==> src/rtl/de1_cl_lcd_timing.sv <==
// rtl/de1_cl_lcd_timing.sv - Raster timing, pixel request/output pipeline and PWM backlight for the 480x272 LCD
//
// Ports:
//   clk                  LCD pixel clock (9 MHz)
//   reset_n              async active-low reset (qualified by PLL lock upstream)
//   display_enable_in    1 = run raster, 0 = hold counters at 0 and drive idle pins
//   backlight_level      PWM duty in 1/256 steps
//   pixel_req/x/y        stage-0 request for one visible pixel
//   frame_start          one-cycle pulse with the request for pixel (0,0)
//   pixel_red/green/blue RGB for the previous cycle's request
//   lcd__*               panel pins: active-low syncs, DE, RGB, PWM backlight
//
// Pipeline: counters -> stage 0 (request, syncs) -> stage 1 (DE, syncs) -> pins.
// The RGB returned by the pixel source is registered with the pins, so sync,
// DE and RGB all leave the chip two cycles after the matching pixel_req.
module de1_cl_lcd_timing #(
  parameter int H_ACTIVE = 480,
  parameter int H_FRONT  = 2,
  parameter int H_SYNC   = 41,
  parameter int H_BACK   = 2,
  parameter int V_ACTIVE = 272,
  parameter int V_FRONT  = 2,
  parameter int V_SYNC   = 10,
  parameter int V_BACK   = 2
) (
  input  logic       clk,
  input  logic       reset_n,
  input  logic       display_enable_in,
  input  logic [7:0] backlight_level,
  output logic       pixel_req,
  output logic [9:0] pixel_x,
  output logic [9:0] pixel_y,
  output logic       frame_start,
  input  logic [5:0] pixel_red,
  input  logic [6:0] pixel_green,
  input  logic [5:0] pixel_blue,
  output logic       lcd__vsync_n,
  output logic       lcd__hsync_n,
  output logic       lcd__display_enable,
  output logic [5:0] lcd__red,
  output logic [6:0] lcd__green,
  output logic [5:0] lcd__blue,
  output logic       lcd__backlight
);

  localparam logic [9:0] H_ACT      = 10'(H_ACTIVE);
  localparam logic [9:0] H_SYNC_BEG = 10'(H_ACTIVE + H_FRONT);
  localparam logic [9:0] H_SYNC_END = 10'(H_ACTIVE + H_FRONT + H_SYNC);
  localparam logic [9:0] H_LAST     = 10'(H_ACTIVE + H_FRONT + H_SYNC + H_BACK - 1);
  localparam logic [9:0] V_ACT      = 10'(V_ACTIVE);
  localparam logic [9:0] V_SYNC_BEG = 10'(V_ACTIVE + V_FRONT);
  localparam logic [9:0] V_SYNC_END = 10'(V_ACTIVE + V_FRONT + V_SYNC);
  localparam logic [9:0] V_LAST     = 10'(V_ACTIVE + V_FRONT + V_SYNC + V_BACK - 1);

  logic [9:0] h_cnt;
  logic [9:0] v_cnt;
  logic       h_active;
  logic       v_active;
  logic       h_in_sync;
  logic       v_in_sync;

  logic       s0_hsync_n;
  logic       s0_vsync_n;
  logic       s1_de;
  logic       s1_hsync_n;
  logic       s1_vsync_n;

  logic [7:0] bl_cnt;
  logic [7:0] bl_duty;

  assign h_active  = h_cnt < H_ACT;
  assign v_active  = v_cnt < V_ACT;
  assign h_in_sync = (h_cnt >= H_SYNC_BEG) && (h_cnt < H_SYNC_END);
  assign v_in_sync = (v_cnt >= V_SYNC_BEG) && (v_cnt < V_SYNC_END);

  // Raster counters; disabling parks them at the origin so the next enabled
  // cycle is always pixel (0,0) of a fresh frame.
  always_ff @(posedge clk or negedge reset_n) begin
    if (!reset_n) begin
      h_cnt <= '0;
      v_cnt <= '0;
    end else if (!display_enable_in) begin
      h_cnt <= '0;
      v_cnt <= '0;
    end else if (h_cnt == H_LAST) begin
      h_cnt <= '0;
      v_cnt <= (v_cnt == V_LAST) ? 10'd0 : v_cnt + 10'd1;
    end else begin
      h_cnt <= h_cnt + 10'd1;
    end
  end

  // Stage 0: pixel request to the framebuffer plus the syncs for this position.
  // pixel_x/pixel_y keep the last requested coordinate during blanking.
  always_ff @(posedge clk or negedge reset_n) begin
    if (!reset_n) begin
      pixel_req   <= 1'b0;
      pixel_x     <= '0;
      pixel_y     <= '0;
      frame_start <= 1'b0;
      s0_hsync_n  <= 1'b1;
      s0_vsync_n  <= 1'b1;
    end else if (!display_enable_in) begin
      pixel_req   <= 1'b0;
      frame_start <= 1'b0;
      s0_hsync_n  <= 1'b1;
      s0_vsync_n  <= 1'b1;
    end else begin
      pixel_req   <= h_active && v_active;
      if (h_active && v_active) begin
        pixel_x <= h_cnt;
        pixel_y <= v_cnt;
      end
      frame_start <= (h_cnt == 10'd0) && (v_cnt == 10'd0);
      s0_hsync_n  <= !h_in_sync;
      s0_vsync_n  <= !v_in_sync;
    end
  end

  // Stage 1 and pins. Dropping enable flushes the whole pipeline so the panel
  // sees idle levels on the very next cycle; the abandoned frame is not drained.
  always_ff @(posedge clk or negedge reset_n) begin
    if (!reset_n) begin
      s1_de               <= 1'b0;
      s1_hsync_n          <= 1'b1;
      s1_vsync_n          <= 1'b1;
      lcd__display_enable <= 1'b0;
      lcd__hsync_n        <= 1'b1;
      lcd__vsync_n        <= 1'b1;
      lcd__red            <= '0;
      lcd__green          <= '0;
      lcd__blue           <= '0;
    end else if (!display_enable_in) begin
      s1_de               <= 1'b0;
      s1_hsync_n          <= 1'b1;
      s1_vsync_n          <= 1'b1;
      lcd__display_enable <= 1'b0;
      lcd__hsync_n        <= 1'b1;
      lcd__vsync_n        <= 1'b1;
      lcd__red            <= '0;
      lcd__green          <= '0;
      lcd__blue           <= '0;
    end else begin
      s1_de               <= pixel_req;
      s1_hsync_n          <= s0_hsync_n;
      s1_vsync_n          <= s0_vsync_n;
      lcd__display_enable <= s1_de;
      lcd__hsync_n        <= s1_hsync_n;
      lcd__vsync_n        <= s1_vsync_n;
      // Source data is only meaningful for requested pixels; blank otherwise.
      lcd__red            <= s1_de ? pixel_red   : 6'd0;
      lcd__green          <= s1_de ? pixel_green : 7'd0;
      lcd__blue           <= s1_de ? pixel_blue  : 6'd0;
    end
  end

  // Backlight PWM. The level is only taken at the end of a period, so a level
  // change never produces a runt pulse. Duty survives a disable.
  always_ff @(posedge clk or negedge reset_n) begin
    if (!reset_n) begin
      bl_cnt         <= '0;
      bl_duty        <= '0;
      lcd__backlight <= 1'b0;
    end else if (!display_enable_in) begin
      bl_cnt         <= '0;
      lcd__backlight <= 1'b0;
    end else begin
      bl_cnt         <= bl_cnt + 8'd1;
      if (bl_cnt == 8'hFF) begin
        bl_duty <= backlight_level;
      end
      lcd__backlight <= bl_cnt < bl_duty;
    end
  end

endmodule
==> config.mk <==
export PLATFORM = ihp-sg13g2
export DESIGN_NAME = de1_cl_lcd_timing
export DESIGN_NICKNAME = d
export VERILOG_FILES = /design/src/rtl/de1_cl_lcd_timing.sv
export SDC_FILE = /design/constraint.sdc
export NUM_CORES = 1
export LEC_CHECK = 0
export CAP_MARGIN = 0
export CORE_MARGIN = 20
export CORE_UTILIZATION = 45
export CTS_CLUSTER_SIZE = 6
export DETAILED_ROUTE_END_ITERATION = 12
export DONT_BUFFER_PORTS = 1
export PLACE_DENSITY = 0.66
export SYNTH_ARGS = -nofsm -noshare
export SYNTH_HDL_FRONTEND = slang
export SYNTH_SLANG_ARGS = --single-unit
export TNS_END_PERCENT = 5
==> constraint.sdc <==
create_clock -name clk -period 1.35 [get_ports clk]
set_clock_uncertainty 0.05 [all_clocks]
set_input_delay 0.0675 -clock clk [delete_from_list [all_inputs] [get_ports clk]]
set_output_delay 0.0675 -clock clk [all_outputs]
set_load 0.03 [all_outputs]
==> summary.md <==
| Metric | Value |
|---|---|
| Startpoint class of the critical path | `register` |
| Starting Density | `0.4737` |
| Clk Latency, worst-skew pair | `0.34 ns` |
| Crit. End Element | `register` |
| NumNets Final | `389` |
| Grt ovf | `0` |
| Max Freq | `790.2 MHz` |
| Cell area after placement | `6456 µm²` |
| CTS buffer count | `17` |
| Ports | `75` |
| Syn. warnings | `1` |
| Worst hold path type | `in2async` |
| Crit path kind | `reg2reg` |
| Die width | `159.2 µm` |
| Tot Pwr | `5298 µW` |
| Clock Sinks | `86` |
| Clk pwr share | `0.296` |
| Leakage power | `0.4291 µW` |
| Die area | `25340 µm²` |
| Outcome | `finished, violations left` |
| Register area share after synthesis | `0.6589` |
| Drt first-iter violations | `126` |
| Final Setup Violations | `0` |
| Switching Fraction | `0.1456` |
| Maxcap violations | `0` |
| Pwr dens | `710.4 nW/µm²` |
| Row count | `30` |
| Total GRT Usage | `0.05855` |
| Area growth from synthesis to layout | `16.63%` |
| Final instance area | `7457 µm²` |
| Most frequent cell on the critical path | `buf_1` |
| Failing checks | `hold timing, fanout limit` |
| Cts hold-fix bufs | `31` |
| DRT antenna net count | `0` |
| Critical path required time | `1.52 ns` |
| Via density | `6.071` |
| Drt wl/cell | `29.19 µm` |
| Die height | `159.2 µm` |
| Setup tns final | `0 ns` |
| Sequential Power Share | `0.675` |
| Combinational Power Share | `0.029` |
| Htree depth | `4` |
| CTS tree | `built` |
| Seq cells post-synth | `86` |
| First-pass GRT wire length | `16.39 mm` |
| Slew @ Worst Pin | `0.2157 ns` |
| Clk buf depth | `2` |
| Reg clk slew, reported paths | `0.04 ns` |
| Tap Count | `0` |
| WL final | `10.71 mm` |
| RSZ-0062 raised after global routing | `yes` |
| Vias | `2228` |
| R2R setup slack | `0.08 ns` |
| Routability cong. | `0.5914` |
| Slew headroom | `0.9140` |
| Mapped Area | `6394 µm²` |
| Syn_nets | `327` |
| Max-fanout violation count | `1` |
| Root buf cell | `buf_4` |
| Final Cycle Share | `0.9374` |
| Final Hold Fails | `86` |
| Post-route setup slack | `0.08449 ns` |
| Mean post-synth cell area | `21.53 µm²` |
| Max FO, Critical Path | `5` |
| Core area | `13500 µm²` |
| Worst slack, placed | `0.03499 ns` |
| Max incr delay on CP | `0.20 ns` |
| Largest net degree at the start of global routing | `87` |
| Worst-path cell chain | `buf_1, nand4_1, nand2b_1, nor2_1, o21ai_1, buf_1, mux2_1` |
| Period minus WS final | `1.266 ns` |
| Yosys cell types | `25` |
| Gate Count Post-Synth | `297` |
| Diodes inserted | `0` |
| Share of post-route cells with drive strength above 1 | `0.06540` |
| Port Buffers | `0` |
| Switch Pwr | `771.2 µW` |
| Int Pwr | `4526 µW` |
| Worst Path Arrival | `1.43 ns` |
| Number of global-route vias before repair | `2286` |
| Slowest cell on crit path | `buf_1` |
| Initial DRT Pass Iterations | `4` |
| DRC | `0` |
| Post-DP HPWL | `6.999 mm` |
| Hold slack | `-0.2209 ns` |
| Peak supply drop | `8.996 mV` |
| Pins Over Slew Limit | `0` |
| Initial antenna violation count | `0` |
cell type report:
| type | count | area, µm² |
|---|---|---|
| multi-input combinational | 186 | 2039 |
| timing repair buffer | 52 | 671.3 |
| sequential | 86 | 4213 |
| inverter | 16 | 87.09 |
| fill | 678 | 6042 |
| clock buffer | 17 | 391.9 |
| clock inverter | 10 | 54.43 |
worst max-delay path: cells and delay by family (launching register included):
family	cells	cell delay [ns]
buffers and inverters	2	0.34
AND/OR/NAND/NOR	3	0.29
multiplexers	1	0.20
flip-flops	1	0.19
AO/OA/AOI/OAI	1	0.08
synthesized netlist by cell type (all sizes together):
cell type	instances	share of area
nand2	15	0.017
a221oi	3	0.0068
buf	9	0.010
or4	1	0.0023
nand4	7	0.012
nor4	4	0.0068
nand2b	4	0.0057
nand3	5	0.0071
dfrbpq	86	0.66
or2	1	0.0014
mux2	26	0.074
or3	1	0.0020
a22oi	1	0.0017
a21oi	4	0.0057
xnor2	16	0.036
o21ai	7	0.0099
and3	3	0.0060
nor3	9	0.014
inv	16	0.014
and2	30	0.043
xor2	8	0.018
nor2b	4	0.0057
nor2	37	0.043
metrics by stage:
step	cells	util
2_1_floorplan	297	-
3_3_place_gp	305	0.4782
3_5_place_dp	305	0.4782
4_1_cts	363	0.5488
5_1_grt	367	0.5524
6_report	367	0.5524
cells in the final DEF (no fill, tap or decap), drive strengths merged, types with 8 or more instances in the layout:
master	netlist	final
nor3	9	9
nor2	37	37
xor2	8	8
buf	9	38
dfrbpq	86	86
inv	16	26
nand2	15	15
dlygate4sd3	0	31
and2	30	30
xnor2	16	16
mux2	26	26
path summary, 6_finish.rpt:
check	start	endpoint	cells past startpoint
max	h_cnt[5]$_DFF_PN0_	pixel_x[7]$_DFFE_PN0P_	7
min	reset_n	v_cnt[5]$_DFFE_PN0P_	0
max reg2reg	h_cnt[5]$_DFF_PN0_	pixel_x[7]$_DFFE_PN0P_	7
min reg2reg	s0_hsync_n$_DFF_PN1_	s1_hsync_n$_DFF_PN1_	1
max in group asynchronous	reset_n	lcd__vsync_n$_DFF_PN1_	0
min in group clk	pixel_blue[0]	lcd__blue[0]$_DFF_PN0_	2
flip-flops by register name, indices dropped and copies added (netlist names), 6 cells and up:
register,flops
pixel_x,10
v_cnt,10
bl_duty,8
h_cnt,10
lcd__green,7
lcd__red,6
bl_cnt,8
pixel_y,10
lcd__blue,6
per-layer routing:
metal,part of all wire,vias to the layer above,wire length [µm],global-route usage
Metal4,0.0098,0,105,0
Metal1,-,1183,-,-
Metal3,0.47,31,5071,0.09923
Metal5,0,-,0,0
Metal2,0.52,1014,5535,0.1392
what timing repair did:
action / CTS / global route
endpoints found under the setup margin: 0 / 15
setup buffers: 0 / 2
resized for setup: 0 / 4
hold endpoints to repair: 136 / 86
power by group through the flow:
stage               combinational [µW]  sequential, µW  clock, µW
floorplan                         78.2            3600          0
global placement                  93.4            3610          0
detailed placement                94.9            3610          0
CTS                                153            3570       1600
global route                       171            3580       1690
finish                             156            3570       1570
kinds of logic after synthesis:
kind of cell / count (synthesis) / share of synthesized area
buffers and inverters: 25 / 0.02384
DFF: 86 / 0.6589
xor gates and xnor gates: 24 / 0.05448
muxes: 26 / 0.07378
and+or+nand+nor: 121 / 0.1649
AOI/OAI and AO/OA: 15 / 0.02411
Power figures use the tool's default switching activity.
